`src/rtl/rf_wb_arbiter_pkg.sv`:
```
// Shared constants and types for the register-file write-back arbiter.
// Optional LU bypass is selected by the WB_BYPASS_EN macro.
package rf_wb_arbiter_pkg;

    localparam int REG_AW = 5;
    localparam int DATA_W = 32;

    localparam logic [4:0] REG_RA   = 5'd31;
    localparam logic [4:0] REG_ZERO = 5'd0;

    typedef enum logic [1:0] {
        GNT_NONE,
        GNT_PIPE,
        GNT_POP,
        GNT_BYP
    } grant_e;

endpackage

```
`src/rtl/wb_result_fifo.sv`:
```
// Small FIFO holding LU results until the write port is free.
// Caller guarantees no push when full and no pop when empty.
module wb_result_fifo #(
    parameter int W     = 37,
    parameter int DEPTH = 2
) (
    input  logic         clk,
    input  logic         rst_n,
    input  logic         push_i,
    input  logic [W-1:0] wdata_i,
    input  logic         pop_i,
    output logic [W-1:0] rdata_o,
    output logic         full_o,
    output logic         empty_o
);
    import rf_wb_arbiter_pkg::*;

    localparam int AW = $clog2(DEPTH);

    logic [W-1:0]  mem_q [DEPTH];
    logic [AW-1:0] wr_ptr_q;
    logic [AW-1:0] rd_ptr_q;
    logic [AW:0]   cnt_q;

    assign full_o  = (cnt_q == (AW+1)'(DEPTH));
    assign empty_o = (cnt_q == '0);
    assign rdata_o = mem_q[rd_ptr_q];

    // DEPTH is a power of two, so pointer overflow is the wrap
    always_ff @(posedge clk or negedge rst_n) begin
        if (!rst_n) begin
            wr_ptr_q <= '0;
            rd_ptr_q <= '0;
            cnt_q    <= '0;
        end else begin
            if (push_i) wr_ptr_q <= wr_ptr_q + 1'b1;
            if (pop_i)  rd_ptr_q <= rd_ptr_q + 1'b1;
            cnt_q <= cnt_q + (AW+1)'(push_i) - (AW+1)'(pop_i);
        end
    end

    always_ff @(posedge clk) begin
        if (push_i) mem_q[wr_ptr_q] <= wdata_i;
    end

endmodule

```
`src/rtl/rf_wb_arbiter.sv`:
```
// Register-file write-port arbiter: WB stage vs. queued LU results.
// Define WB_BYPASS_EN to let LU results skip an empty FIFO.
module rf_wb_arbiter #(
    parameter int DATA_W     = rf_wb_arbiter_pkg::DATA_W,
    parameter int REG_AW     = rf_wb_arbiter_pkg::REG_AW,
    parameter int Q_DEPTH    = 2,
    parameter int STARVE_MAX = 3
) (
    input  logic              clk,
    input  logic              rst_n,
    input  logic              pipe_we,
    input  logic [REG_AW-1:0] pipe_dest,
    input  logic [DATA_W-1:0] pipe_wdata,
    input  logic              lu_issue,
    input  logic [REG_AW-1:0] lu_issue_dest,
    input  logic              lu_valid,
    output logic              lu_ready,
    input  logic [REG_AW-1:0] lu_dest,
    input  logic [DATA_W-1:0] lu_data,
    input  logic [REG_AW-1:0] rd_addr_a,
    input  logic [REG_AW-1:0] rd_addr_b,
    output logic              busy_a,
    output logic              busy_b,
    output logic              stall_req,
    output logic              rf_we,
    output logic [REG_AW-1:0] rf_waddr,
    output logic [DATA_W-1:0] rf_wdata
);
    import rf_wb_arbiter_pkg::*;

    localparam int SW   = $clog2(STARVE_MAX + 1);
    localparam int EW   = REG_AW + DATA_W;
    localparam int NREG = 1 << REG_AW;

    logic              full;
    logic              empty;
    logic              push;
    logic              pop;
    logic [EW-1:0]     head;
    logic [REG_AW-1:0] head_dest;
    logic [DATA_W-1:0] head_data;
    grant_e            grant;
    logic [REG_AW-1:0] sel_dest;
    logic [DATA_W-1:0] sel_data;
    logic              clr;

    logic [SW-1:0]     starve_cnt_q, starve_cnt_d;
    logic [NREG-1:0]   busy_q, busy_d;
    logic              rf_we_q, rf_we_d;
    logic [REG_AW-1:0] rf_waddr_q;
    logic [DATA_W-1:0] rf_wdata_q;

    assign {head_dest, head_data} = head;

    assign lu_ready  = !full;
    assign stall_req = (starve_cnt_q == SW'(STARVE_MAX)) && !empty;
    assign busy_a    = busy_q[rd_addr_a];
    assign busy_b    = busy_q[rd_addr_b];

    always_comb begin
        grant = GNT_NONE;
        if (stall_req)    grant = GNT_POP;
        else if (pipe_we) grant = GNT_PIPE;
        else if (!empty)  grant = GNT_POP;
`ifdef WB_BYPASS_EN
        else if (lu_valid) grant = GNT_BYP;
`endif
    end

    assign pop  = (grant == GNT_POP);
    assign clr  = pop || (grant == GNT_BYP);
    assign push = lu_valid && !full && (grant != GNT_BYP);

    always_comb begin
        sel_dest = '0;
        sel_data = '0;
        unique case (grant)
            GNT_PIPE: begin
                sel_dest = pipe_dest;
                sel_data = pipe_wdata;
            end
            GNT_POP: begin
                sel_dest = head_dest;
                sel_data = head_data;
            end
            GNT_BYP: begin
                sel_dest = lu_dest;
                sel_data = lu_data;
            end
            GNT_NONE: ;
        endcase
    end

    // reg 0 writes are dropped but still retire their busy bit
    assign rf_we_d = (grant != GNT_NONE) && (sel_dest != REG_ZERO);

    always_comb begin
        busy_d = busy_q;
        if (clr)      busy_d[sel_dest] = 1'b0;
        if (lu_issue) busy_d[lu_issue_dest] = 1'b1;
        busy_d[0] = 1'b0;
    end

    always_comb begin
        starve_cnt_d = starve_cnt_q;
        if (pop || empty)
            starve_cnt_d = '0;
        else if (starve_cnt_q != SW'(STARVE_MAX))
            starve_cnt_d = starve_cnt_q + 1'b1;
    end

    always_ff @(posedge clk or negedge rst_n) begin
        if (!rst_n) begin
            rf_we_q      <= 1'b0;
            rf_waddr_q   <= '0;
            rf_wdata_q   <= '0;
            starve_cnt_q <= '0;
            busy_q       <= '0;
        end else begin
            rf_we_q      <= rf_we_d;
            rf_waddr_q   <= sel_dest;
            rf_wdata_q   <= sel_data;
            starve_cnt_q <= starve_cnt_d;
            busy_q       <= busy_d;
        end
    end

    assign rf_we    = rf_we_q;
    assign rf_waddr = rf_waddr_q;
    assign rf_wdata = rf_wdata_q;

    wb_result_fifo #(
        .W     (EW),
        .DEPTH (Q_DEPTH)
    ) u_fifo (
        .clk     (clk),
        .rst_n   (rst_n),
        .push_i  (push),
        .wdata_i ({lu_dest, lu_data}),
        .pop_i   (pop),
        .rdata_o (head),
        .full_o  (full),
        .empty_o (empty)
    );

endmodule

```
`config.mk`:
```
export PLATFORM = asap7
export DESIGN_NAME = rf_wb_arbiter
export DESIGN_NICKNAME = d
export VERILOG_FILES = /design/src/rtl/rf_wb_arbiter_pkg.sv /design/src/rtl/wb_result_fifo.sv /design/src/rtl/rf_wb_arbiter.sv
export SDC_FILE = /design/constraint.sdc
export NUM_CORES = 1
export LEC_CHECK = 0
export ABC_AREA = 1
export BUFFER_PORTS_ARGS = -buffer_cell BUFx3_ASAP7_75t_R
export CORE_MARGIN = 2
export CORE_UTILIZATION = 56
export CORNER = TC
export CTS_CLUSTER_SIZE = 30
export DETAILED_ROUTE_END_ITERATION = 12
export PLACE_DENSITY = 0.79
export SYNTH_ARGS = -nofsm -noshare
export SYNTH_HDL_FRONTEND = slang
export SYNTH_SLANG_ARGS = --single-unit
```
`constraint.sdc`:
```
# times in ps, capacitances in fF
create_clock -name clk -period 675 [get_ports clk]
set_clock_uncertainty 10 [all_clocks]
set_input_delay 33.75 -clock clk [delete_from_list [all_inputs] [get_ports clk]]
set_output_delay 33.75 -clock clk [all_outputs]
set_load 5 [all_outputs]
```
== Yosys cells after proc, flatten, opt, wreduce, memory -nomap -nowiden ==
Memory sizes are Yosys's and may differ from the RTL's.
Cells that the tools add are included.
Storage, ports and cells
  input port bits: 94
  word-level logic and storage cells: 63
  output and inout port bits: 42
  memory bits (writable): 74
  bits in latches: 0
  memory bits (read-only): 0
  memories: 1
  flip-flop bits (word level): 75
Operators by class
  shift operators: 0
  multiplexer cells: 19
  reductions and logical operators: 14
  bitwise logic cells: 3
  multipliers: 0
  add/sub/neg operators: 5
  $lt $le $gt $ge: 6
  equal/unequal tests: 7
  div/mod/pow operators: 0
Memories
  u_fifo.mem_q: depth 2, width 37, rd ports 1, clocked after memory_dff 0, wr ports 1, line wb_result_fifo.sv:20  | logic [W-1:0] mem_q [DEPTH];
Operator list (count)
  one-hot mux 32 bit (3 select lines): 1
  two-way mux 32 bit: 2
  bitwise AND 32 bit: 1
  NOT 32 bit: 1
  OR 32 bit: 1
  < comparator 5 x 6 -> 1 bit, second input constant: 4
  one-hot mux 5 bit (3 select lines): 1
  binary-select mux 1 bit (select 5 bit): 2
  demux 1 bit (select 5 bit): 2
  >= comparator 5 x 1 -> 1 bit, second input constant: 2
  two-way mux 2 bit: 5
  == test 2 bit, second input constant: 4
  logical AND 1 bit: 6
  two-way mux 1 bit: 6
  nonzero test 5 bit: 1
  inequality test 2 bit, second input constant: 2
  nonzero test 2 bit: 2
  adder 1 bit, second input constant: 2
  adder 2 x 1 -> 2 bit: 1
  adder 2 x 1 -> 2 bit, second input constant: 1
  == test 2 x 1 -> 1 bit, second input constant: 1
  logical NOT 1 bit: 2
  logical NOT 2 bit: 1
  logical OR 1 bit: 2
  subtractor 2 x 1 -> 2 bit: 1

== Depth between registers and ports, before layout ==
Gate-level depths: netlist of run 1.
  depth in word-level cells: 15
  depth in mapped cells: 8
  gate-level depth less buffers: 8

== Modules after synthesis ==
A second synthesis of run 1 with hierarchy kept.
Unflattened totals
  cells, all modules: 845
  area total of the unflattened synthesis: 112.266 sq um
By module, submodules not included
  rf_wb_arbiter: times used 1, seq. area each 26.915 sq um, cells an instance 464, area an instance 62.738 sq um
  wb_result_fifo: times used 1, seq. area each 23.095 sq um, cells an instance 381, area an instance 49.528 sq um

== Worst setup path before layout of run 1 ==
OpenSTA, ideal clock, no wires.
  kind: flip-flop to flip-flop
  start: register u_fifo.cnt_q[0]
  end: register busy_q[3]
  period minus slack after synthesis: 333.9 ps
  arrival time: 296.0 ps
  path buffers: 0
  path slack: 341.1 ps
  cell stages (with the launch flop): 8
  cells stage by stage: DFFASRHQNx1 > NAND2x2 > AOI21x1 > NAND2x1 > INVx1 > OAI21x1 > NOR3x1 > OAI21x1
On the way
  word-level cells in the longest chain between the ends: 15
RTL lines
  start: declaration: line wb_result_fifo.sv:23  | logic [AW:0] cnt_q;
  start signal: assignment: line wb_result_fifo.sv:38  | cnt_q <= cnt_q + (AW+1)'(push_i) - (AW+1)'(pop_i);
  logical NOT 2 bit (*): line wb_result_fifo.sv:26  | assign empty_o = (cnt_q == '0);
  two-way mux 2 bit or logical NOT 1 bit (tied branches)
  two-way mux 2 bit or logical AND 1 bit (tied branches): line rf_wb_arbiter.sv:63, rf_wb_arbiter.sv:56
  two-way mux 2 bit (*): line rf_wb_arbiter.sv:62  | if (stall_req) grant = GNT_POP;
  == test 2 bit (tied with other cells): line rf_wb_arbiter.sv:71, rf_wb_arbiter.sv:77
  one-hot mux 5 bit (3 select lines): line rf_wb_arbiter.sv:77  | unique case (grant)
  < comparator 5 x 6 -> 1 bit (implied by the code) or >= comparator 5 x 1 -> 1 bit (tied branches): line rf_wb_arbiter.sv:99  | if (clr) busy_d[sel_dest] = 1'b0;
  logical AND 1 bit (implied by the code): line rf_wb_arbiter.sv:99
  two-way mux 1 bit (implied by the code): line rf_wb_arbiter.sv:99
  demux 1 bit (select 5 bit): line rf_wb_arbiter.sv:99
  NOT 32 bit (no line)
  bitwise AND 32 bit (no line)
  two-way mux 32 bit (*): line rf_wb_arbiter.sv:99
  OR 32 bit (no line)
  two-way mux 32 bit (*): line rf_wb_arbiter.sv:100  | if (lu_issue) busy_d[lu_issue_dest] = 1'b1;
  net busy_d[3]: line rf_wb_arbiter.sv:48  | logic [NREG-1:0] busy_q, busy_d;
  end signal: assignment: line rf_wb_arbiter.sv:124  | busy_q <= busy_d;
  end: declaration: line rf_wb_arbiter.sv:48
The timed path passes the listed nets; every way through them passes the cells marked *.
A chain may end at the register's enable or synchronous reset.

== Worst setup path after layout of run 1 ==
  start: register u_fifo.rd_ptr_q
  end: register rf_wdata_q[21] (netlist: rf_wdata[21])
On the way
  word-level cells in the longest chain between the ends: 2
RTL lines
  start: declaration: line wb_result_fifo.sv:22  | logic [AW-1:0] rd_ptr_q;
  start signal: assignment: line wb_result_fifo.sv:37  | if (pop_i) rd_ptr_q <= rd_ptr_q + 1'b1;
  memory (2 x 37 bit)
  one-hot mux 32 bit (3 select lines): line rf_wb_arbiter.sv:77
  net sel_data[21]: line rf_wb_arbiter.sv:44  | logic [DATA_W-1:0] sel_data;
  end signal: assignment: line rf_wb_arbiter.sv:122  | rf_wdata_q <= sel_data;
  end: declaration: line rf_wb_arbiter.sv:51  | logic [DATA_W-1:0] rf_wdata_q;
The timed path passes the listed nets, and every way through them passes these cells.

==> results of run 1 <==
cells in the final DEF, fill, tap and decap left out, drive strengths merged, types with 26 or more instances in the layout:
| master | n |
|---|---|
| NOR2 | 122 |
| AOI211 | 26 |
| DFFHQN | 74 |
| INV | 84 |
| NAND2 | 117 |
| TIEHI | 75 |
| DFFASRHQN | 75 |
| AO32 | 32 |
| OAI21 | 57 |
| AO21 | 80 |
| BUF | 426 |
final timing paths:
path	to	from	slack [ps]
worst max register to register	rf_wdata[21]	u_fifo.rd_ptr_q	221
worst min register to register	busy_q[15]	busy_q[15]	47
min in group asynchronous	rf_wdata[9]	rst_n	2
worst max-delay path	rf_wdata[21]	u_fifo.rd_ptr_q	221
max in group asynchronous	busy_q[17]	rst_n	557
worst min-delay path	rf_waddr[1]	pipe_dest[1]	2
report_power, final:
group / internal (mW) / switching [mW] / leakage [nW] / total, mW
clock network: 0.152 / 0.114 / 8.19 / 0.266
registers: 0.468 / 0.111 / 30.6 / 0.579
logic: 0.304 / 0.348 / 71.5 / 0.653
cell families after synthesis:
logic type,count (synthesis)
DFF,149
xor gates and xnor gates,5
other,1
buffers and inverters,119
AOI/OAI and AO/OA,217
and+or+nand+nor,295
worst max-delay path, delay by kind of cell (launching register included):
family | cells | cell delay, ps
and+or+nand+nor | 1 | 40
DFF | 1 | 162
buffers and inverters | 3 | 161
AOI/OAI and AO/OA | 1 | 30
stage by stage:
step / cells / cell area, um2 / utilization
after floorplan: 860 / 112 / -
after global placement: 1060 / 125 / 0.652
after detailed placement: 1062 / 125 / 0.654
after CTS: 1314 / 147 / 0.769
after global routing: 1355 / 150 / 0.785
final: 1355 / 150 / 0.785
state kept, by name (all words and copies together) (netlist names):
signal           flops
busy_q              31
rf_waddr             5
rf_wdata            32
rf_we                1
starve_cnt_q         2
u_fifo.cnt_q         2
u_fifo.mem_q        74
u_fifo.rd_ptr_q      1
u_fifo.wr_ptr_q      1
area by class of cell:
type / instances / area (um2) / share of cell area
multi-input cells: 517 / 52.6 / 0.351
flip-flops and latches: 149 / 50.0 / 0.333
repair buffers: 404 / 31.7 / 0.211
clock buffers: 22 / 4.64 / 0.0309
inverters: 76 / 3.38 / 0.0225
tie cells: 75 / 3.28 / 0.0219
well taps: 102 / 2.97 / 0.0198
clock inverters: 10 / 1.41 / 0.00943
metal layers:
metal  vias to the layer above  GRT usage  part of all wire  routed length (um)
M5                           0     0.0361             0.052                 150
M2                        4788      0.198              0.31                 887
M7                           -          0                 0                   0
M3                         650      0.226              0.53                1510
M4                         130     0.0409              0.11                 311
M1                        3417          -                 -                   -
M6                           0          0                 0                   0
==> results_dict.tcl, run 1 <==
set metrics [dict create \
    overflow 0 \
    gp_congestion 0.560 \
    start_kind "register" \
    routed_wl_um 2860 \
    cts-root-buf "BUFx4" \
    max-slew-margin-rel 0.221 \
    async_reset_ff_frac 0.503 \
    ant_nets 0 \
    synth_comb_area_leader "simple AND/OR/NAND/NOR gates" \
    cp-end-kind "register" \
    path_class "reg2reg" \
    fin_nets 1334 \
    arrival_ps 510 \
    cts_tree "built" \
    critPathRequiredTime_ps 730 \
    tightest_slew_ps 249 \
    syn_avg_cell_area_um2 0.139 \
    synth_compound_area_frac 0.224 \
    yosysTopAreaCell "DFFASRHQNx1" \
    hold_slack_ps 1.96 \
    ys_seq_area_frac 0.458 \
    fillers 790 \
    synthAdderAreaFrac 0 \
    diodes 0 \
    reg2reg_depth 5 \
    synth_top_area_frac 0.260 \
    cts_buffer_depth 2 \
    cpPeakStageDelay_ps 162 \
    core_um2 191 \
    drc 0 \
    grt_use_total 0.103 \
    setup_violations 0 \
    cts_buffers 17 \
    row_count 51 \
    drt_iter0_markers 195 \
    drv_cap 0 \
    post_cts_resized 0 \
    htreeDepth 4 \
    areaGrowthSynthToFinish_pct 37.4 \
    synth_area_um2 109 \
    vias_per_cell 6.63 \
    worst_hold_path.num_cells 5 \
    fin_tns_setup_ps 0 \
    postCtsHoldBufs 220 \
    post-place-ws_ps 255 \
    clk_latency_ps 85 \
    ys_ff_latch 149 \
    grt_max_degree 76 \
    drv_slew 0 \
    io_pins 136 \
    grt_first_pass_wirelength_um 4320 \
    synth_simple_gate_area_frac 0.251 \
    postCtsSetupRepairBufs 0 \
    cts_num_sinks 149 \
    cp_slowest_cell "DFFASRHQNx1" \
    synth_cell_types 27 \
    fmax_ghz 2.20 \
    finalCritPeriodShare 0.673 \
    synthCells 786 \
    dieArea_um2 323 \
    min_period_ps 454 \
    io_buffers 135 \
    synth.most_common_cell "NOR2x1" \
    fin_total_pwr_mw 1.50 \
    rsz0062_at_grt "false" \
    drive_gt1_frac 0.387 \
    die_x_um 18.0 \
    yosysWarnings 1 \
    synth_ff_type "DFFASRHQNx1" \
    clk_pin_slew_ps 16 \
    hold_class "in2reg" \
    critPathMaxFanout 32 \
    final-hold-violation-count 0 \
    die_y_um 18.0 \
    drt_pre_antenna_iters 4 \
    status "finished, final reports clean" \
    cp_cell_sequence "BUFx6f -> INVx2 -> NAND2x1 -> AO32x1 -> BUFx2" \
    vias 8985 \
    p_per_area_nw_per_um2 9980 \
    grt_pass1_vias 8535 \
    initial_core_util 0.571 \
    avgRoutedWirePerCell_um 2.11 \
    vdd_drop_max_v 0.00310 \
    hpwl_um 1670 \
    leakagePower_nw 110 \
    synth.area.top_cells "DFFASRHQNx1 26%, DFFHQNx1 20%, NOR2x1 9.5%, NAND2x1 9.3%, AO21x1 6.4%" \
    synth_common_cells "119 x NOR2x1, 116 x NAND2x1, 80 x AO21x1" \
    fin_ws_ps 221 \
    synth_xor_area_frac 0.00734 \
]
Note: power is estimated with default switching activity, not from simulation.
==> run 2, diff against run 1 <==
--- a/config.mk
+++ b/config.mk
@@ -8,11 +8,11 @@
 export ABC_AREA = 1
 export BUFFER_PORTS_ARGS = -buffer_cell BUFx3_ASAP7_75t_R
 export CORE_MARGIN = 2
-export CORE_UTILIZATION = 56
+export CORE_UTILIZATION = 52
 export CORNER = TC
 export CTS_CLUSTER_SIZE = 30
 export DETAILED_ROUTE_END_ITERATION = 12
-export PLACE_DENSITY = 0.79
+export PLACE_DENSITY = 0.77
 export SYNTH_ARGS = -nofsm -noshare
 export SYNTH_HDL_FRONTEND = slang
 export SYNTH_SLANG_ARGS = --single-unit
==> constraint.sdc (replaced) <==
# times in ps, capacitances in fF
create_clock -name clk -period 400 [get_ports clk]
set_clock_uncertainty 10 [all_clocks]
set_input_delay 20 -clock clk [delete_from_list [all_inputs] [get_ports clk]]
set_output_delay 20 -clock clk [all_outputs]
set_load 5 [all_outputs]
==> run 2 against run 1 <==
Sequential power rose by 67%. Hold slack got worse by 0.60 ps. Non-clock buffer count rose by 93. Critical endpoint is now busy_q[5]. Global-route usage fell by 0.91 points. Clock-buffer cell count rose by 3. Largest power group unchanged. Combinational power rose by 75%. Via count rose by 5.7%. Final cell count rose by 7.2%. Flip-flop and latch count did not move.
==> results_dict.tcl, run 2 (synthesis gave the netlist of run 1 again) <==
set metrics [dict create \
    status "finished, final reports clean" \
    finalCritPeriodShare 0.916 \
    rsz0062_at_grt "false" \
    p_per_area_nw_per_um2 16300 \
    tightest_slew_ps 190 \
    start_kind "register" \
    largest_register "u_fifo.mem_q" \
    drt_iter0_markers 189 \
    overflow 0 \
    ant_nets 0 \
    die_x_um 18.5 \
    vias 9494 \
    fin_tns_setup_ps 0 \
    arrival_ps 422 \
    cts_tree "built" \
    initial_core_util 0.529 \
    drive_gt1_frac 0.429 \
    cts_num_sinks 149 \
    setup_violations 0 \
    routed_wl_um 3150 \
    fin_area_um2 157 \
    critPathRequiredTime_ps 455 \
    critPathMaxFanout 9 \
    fin_nets 1427 \
    grt_first_pass_wirelength_um 4210 \
    die_y_um 18.5 \
    hold_class "in2reg" \
    fillers 893 \
    io_pins 136 \
    layout_common_cells "355 x BUFx2, 141 x BUFx3, 119 x NOR2x1, 116 x NAND2x1, 80 x AO21x1" \
    drt_pre_antenna_iters 4 \
    final-hold-violation-count 0 \
    grt_pass1_vias 8415 \
    final_core_utilization 0.761 \
    dieArea_um2 342 \
    diodes 0 \
    drv_slew 0 \
    cts_buffers 17 \
    core_um2 206 \
    placed_area_um2 125 \
    clk_latency_ps 86 \
    cp-end-kind "register" \
    cp_slowest_cell "DFFASRHQNx1" \
    htreeDepth 4 \
    vdd_drop_max_v 0.00599 \
    cp_cell_sequence "NAND2x2 -> AOI21x1 -> NAND2x1 -> OAI21x1 -> NAND3x1 -> NOR2x1 -> OAI21x1 -> BUFx2" \
    cts_buffer_depth 2 \
    row_count 53 \
    grt_max_degree 76 \
    min_period_ps 366 \
    hold_slack_ps 1.36 \
    postCtsSetupRepairBufs 0 \
    fmax_ghz 2.73 \
    hpwl_um 1670 \
    avgRoutedWirePerCell_um 2.17 \
    cpPeakStageDelay_ps 78 \
    drc 0 \
    reg2reg_depth 8 \
    io_buffers 135 \
    gp_congestion 0.541 \
    critPathMostFrequentCell "OAI21x1" \
    clk_pin_slew_ps 15 \
    cts-root-buf "BUFx4" \
    worst_hold_path.num_cells 5 \
    drv_cap 0 \
    areaGrowthSynthToFinish_pct 43.7 \
    vias_per_cell 6.54 \
    grt_use_total 0.0941 \
    path_class "reg2reg" \
    leakagePower_nw 117 \
    max-slew-margin-rel 0.406 \
    largest_reg_flops 74 \
    final_common_cell "BUFx2" \
]
## run 2: cell count changes in the layout (fill, tap and decap cells not counted)
cell          change
BUFx10            +2
BUFx2            +93
BUFx3             +1
BUFx4f            -1
BUFx8             +1
CKINVDCx6p67      -1
INVx3             -1
INVx5             +2
INVx6             -3
## run 2: stage by stage
step           power (mW)  cells  worst slack (ps)
3_3_place_gp         1.90   1067              53.5
3_5_place_dp         1.91   1067              48.6
6_report             2.56   1452              33.6
4_1_cts              2.46   1320              49.4
2_1_floorplan        1.72    860              66.1
5_1_grt              2.63   1452              20.0
## run 2: layout make-up
class / count / area (um2) / area share
Clock buffer: 25 / 5.07 / 0.0323
Clock inverter: 7 / 0.846 / 0.00539
Inverter: 76 / 3.38 / 0.0216
Multi-Input combinational cell: 517 / 52.6 / 0.335
Sequential cell: 149 / 50.0 / 0.319
Tap cell: 106 / 3.09 / 0.0197
Tie cell: 75 / 3.28 / 0.0209
Timing Repair Buffer: 497 / 38.6 / 0.246
## run 2: worst max-delay path, delay by kind of cell, from the launching register on
kind / cells / cell delay, ps
flip-flops: 1 / 78
buffers and inverters: 1 / 21
AND/OR/NAND/NOR: 4 / 137
AO/OA/AOI/OAI: 3 / 96
## run 2: power breakdown
part           switching, mW  internal (mW)
Clock                  0.182          0.272
Sequential             0.179          0.790
Combinational          0.615          0.525
## run 2: final timing paths
path,startpoint,end,slack [ps]
max in group asynchronous,rst_n,busy_q[12],298
min,pipe_we,starve_cnt_q[0],1
min in group asynchronous,rst_n,rf_wdata[0],11
min reg2reg,busy_q[4],busy_q[4],46
max reg2reg,u_fifo.cnt_q[0],busy_q[5],34
max,u_fifo.cnt_q[0],busy_q[5],34
## run 2: routing by layer
metal  track usage  wire (um)  vias up
M7               0          4        -
M6               0          0        2
M5          0.0361        161        2
M4          0.0344        323      137
M3           0.208       1720      711
M2           0.178        935     5039
M1               -          -     3603
## run 2: timing repair
item	CTS	global route
resized for setup	0	0
hold buffers	221	132
hold endpoints to repair	223	177
==> run 3, diff against run 2 <==
--- a/config.mk
+++ b/config.mk
@@ -8,11 +8,11 @@
 export ABC_AREA = 1
 export BUFFER_PORTS_ARGS = -buffer_cell BUFx3_ASAP7_75t_R
 export CORE_MARGIN = 2
-export CORE_UTILIZATION = 52
+export CORE_UTILIZATION = 56
 export CORNER = TC
 export CTS_CLUSTER_SIZE = 30
 export DETAILED_ROUTE_END_ITERATION = 12
-export PLACE_DENSITY = 0.77
+export PLACE_DENSITY = 0.79
 export SYNTH_ARGS = -nofsm -noshare
 export SYNTH_HDL_FRONTEND = slang
 export SYNTH_SLANG_ARGS = --single-unit
==> constraint.sdc (replaced) <==
# times in ps, capacitances in fF
create_clock -name clk -period 419 [get_ports clk]
set_clock_uncertainty 10 [all_clocks]
set_input_delay 41.9 -clock clk [delete_from_list [all_inputs] [get_ports clk]]
set_output_delay 41.9 -clock clk [all_outputs]
set_load 5 [all_outputs]
==> run 3 against run 2 <==
Power down 7.4%. Die area down 5.6%. Critical path depth down 1. First-iteration DRC count up 3.2%. Hold slack better by 1.3 ps. Sequential share of layout area up 2.2 points. Non-clock buffer count down 138. Largest power group unchanged. Highest routed layer is now M5.
==> results_dict.tcl, run 3 (synthesis gave the netlist of run 1 again) <==
set metrics [dict create \
    worst_hold_path.num_cells 4 \
    overflow 0 \
    initial_core_util 0.571 \
    final-hold-violation-count 0 \
    finalNonFillerCells 1310 \
    die_x_um 18.0 \
    fin_total_pwr_mw 2.37 \
    post_cts_resized 0 \
    vias 8674 \
    vias_per_cell 6.62 \
    row_count 51 \
    dp_cells 1064 \
    hpwl_um 1670 \
    hold_class "in2reg" \
    ant_nets 0 \
    cts_buffers 17 \
    use_m2 0.194 \
    vdd_drop_max_v 0.00560 \
    setup_violations 0 \
    drv_slew 0 \
    diodes 0 \
    largest_register "u_fifo.mem_q" \
    p_per_area_nw_per_um2 16200 \
    fin_tns_setup_ps 0 \
    drc 0 \
    start_kind "register" \
    avgRoutedWirePerCell_um 2.11 \
    tightest_slew_ps 211 \
    grt_use_total 0.101 \
    grt_max_degree 75 \
    reg2reg_depth 7 \
    dieArea_um2 323 \
    grt_first_pass_wirelength_um 4220 \
    fin_area_um2 147 \
    drt_iter0_markers 195 \
    leakagePower_nw 108 \
    fmax_ghz 2.71 \
    drive_gt1_frac 0.364 \
    gp_congestion 0.564 \
    cts_buffer_depth 2 \
    htreeDepth 4 \
    cts-root-buf "BUFx4" \
    cts_num_sinks 149 \
    grt_busiest_layer "M3" \
    final_core_utilization 0.769 \
    clk_latency_ps 84 \
    max-slew-margin-rel 0.340 \
    postCtsSetupRepairBufs 0 \
    arrival_ps 420 \
    largest_reg_flops 74 \
    cp-end-kind "register" \
    min_period_ps 369 \
    drv_cap 0 \
    path_class "reg2reg" \
    io_buffers 135 \
    final_common_cell "BUFx2" \
    routed_wl_um 2760 \
    critPathRequiredTime_ps 470 \
    grt_pass1_vias 8282 \
    cts_tree "built" \
    drt_pre_antenna_iters 4 \
    finalCritPeriodShare 0.881 \
    areaGrowthSynthToFinish_pct 34.6 \
    die_y_um 18.0 \
    rsz0062_at_grt "false" \
    placed_area_um2 125 \
    clk_pin_slew_ps 15 \
    postCtsHoldBufs 200 \
    grt.m3_usage 0.226 \
    layout_common_cells "215 x BUFx2, 142 x BUFx3, 119 x NOR2x1, 116 x NAND2x1, 80 x AO21x1" \
    io_pins 136 \
    grt_use_m4 0.0364 \
    critPathMaxFanout 11 \
    fin_nets 1289 \
    status "finished, final reports clean" \
    core_um2 191 \
]
==> run 3: worst max-delay path, stage by stage, from the launching register on <==
cell and delay (ps):
DFFASRHQNx1 78, NAND2x2 40, AOI21x1 47, NAND2x1 41, INVx1 22, OAI21x1 51
NOR3x1 36, OAI21x1 17
==> run 3: through the flow <==
stage	hold slack [ps]	setup slack (ps)
after global routing	-0.0200	31.5
after floorplan	10.7	85.1
after CTS	0.00552	50.7
after detailed placement	47.6	49.6
final	2.64	50.0
after global placement	46.9	55.5
==> run 3: path summary, 6_finish.rpt <==
| kind | start | end | slack [ps] |
|---|---|---|---|
| setup / recovery | u_fifo.cnt_q[0] | busy_q[3] | 50 |
| hold / removal | lu_issue_dest[4] | busy_q[23] | 3 |
| setup reg to reg | u_fifo.cnt_q[0] | busy_q[3] | 50 |
| hold reg to reg | busy_q[4] | busy_q[4] | 47 |
| max in group asynchronous | rst_n | busy_q[18] | 295 |
| min in group asynchronous | rst_n | busy_q[26] | 7 |
==> run 3: area by class of cell <==
type / count / area, um2
clock buffers: 26 / 5.48
clock inverters: 6 / 0.744
fillers: 874 / 44.1
inverters: 76 / 3.38
multi-input cells: 517 / 52.6
flip-flops and latches: 149 / 50.0
well taps: 102 / 2.97
tie cells: 75 / 3.28
repair buffers: 359 / 28.5
==> run 3: power by group <==
group / total, mW / internal, mW / switching, mW / leakage (nW)
combinational: 1.00 / 0.451 / 0.551 / 68.4
sequential: 0.923 / 0.754 / 0.169 / 30.6
clock: 0.448 / 0.279 / 0.169 / 8.86
total: 2.37 / 1.48 / 0.889 / 108
==> run 3: layer usage <==
layer  wire, um  share of wire
M7            0              0
M5          114          0.041
M4          299           0.11
M3         1490           0.54
M2          854           0.31
M6            0              0
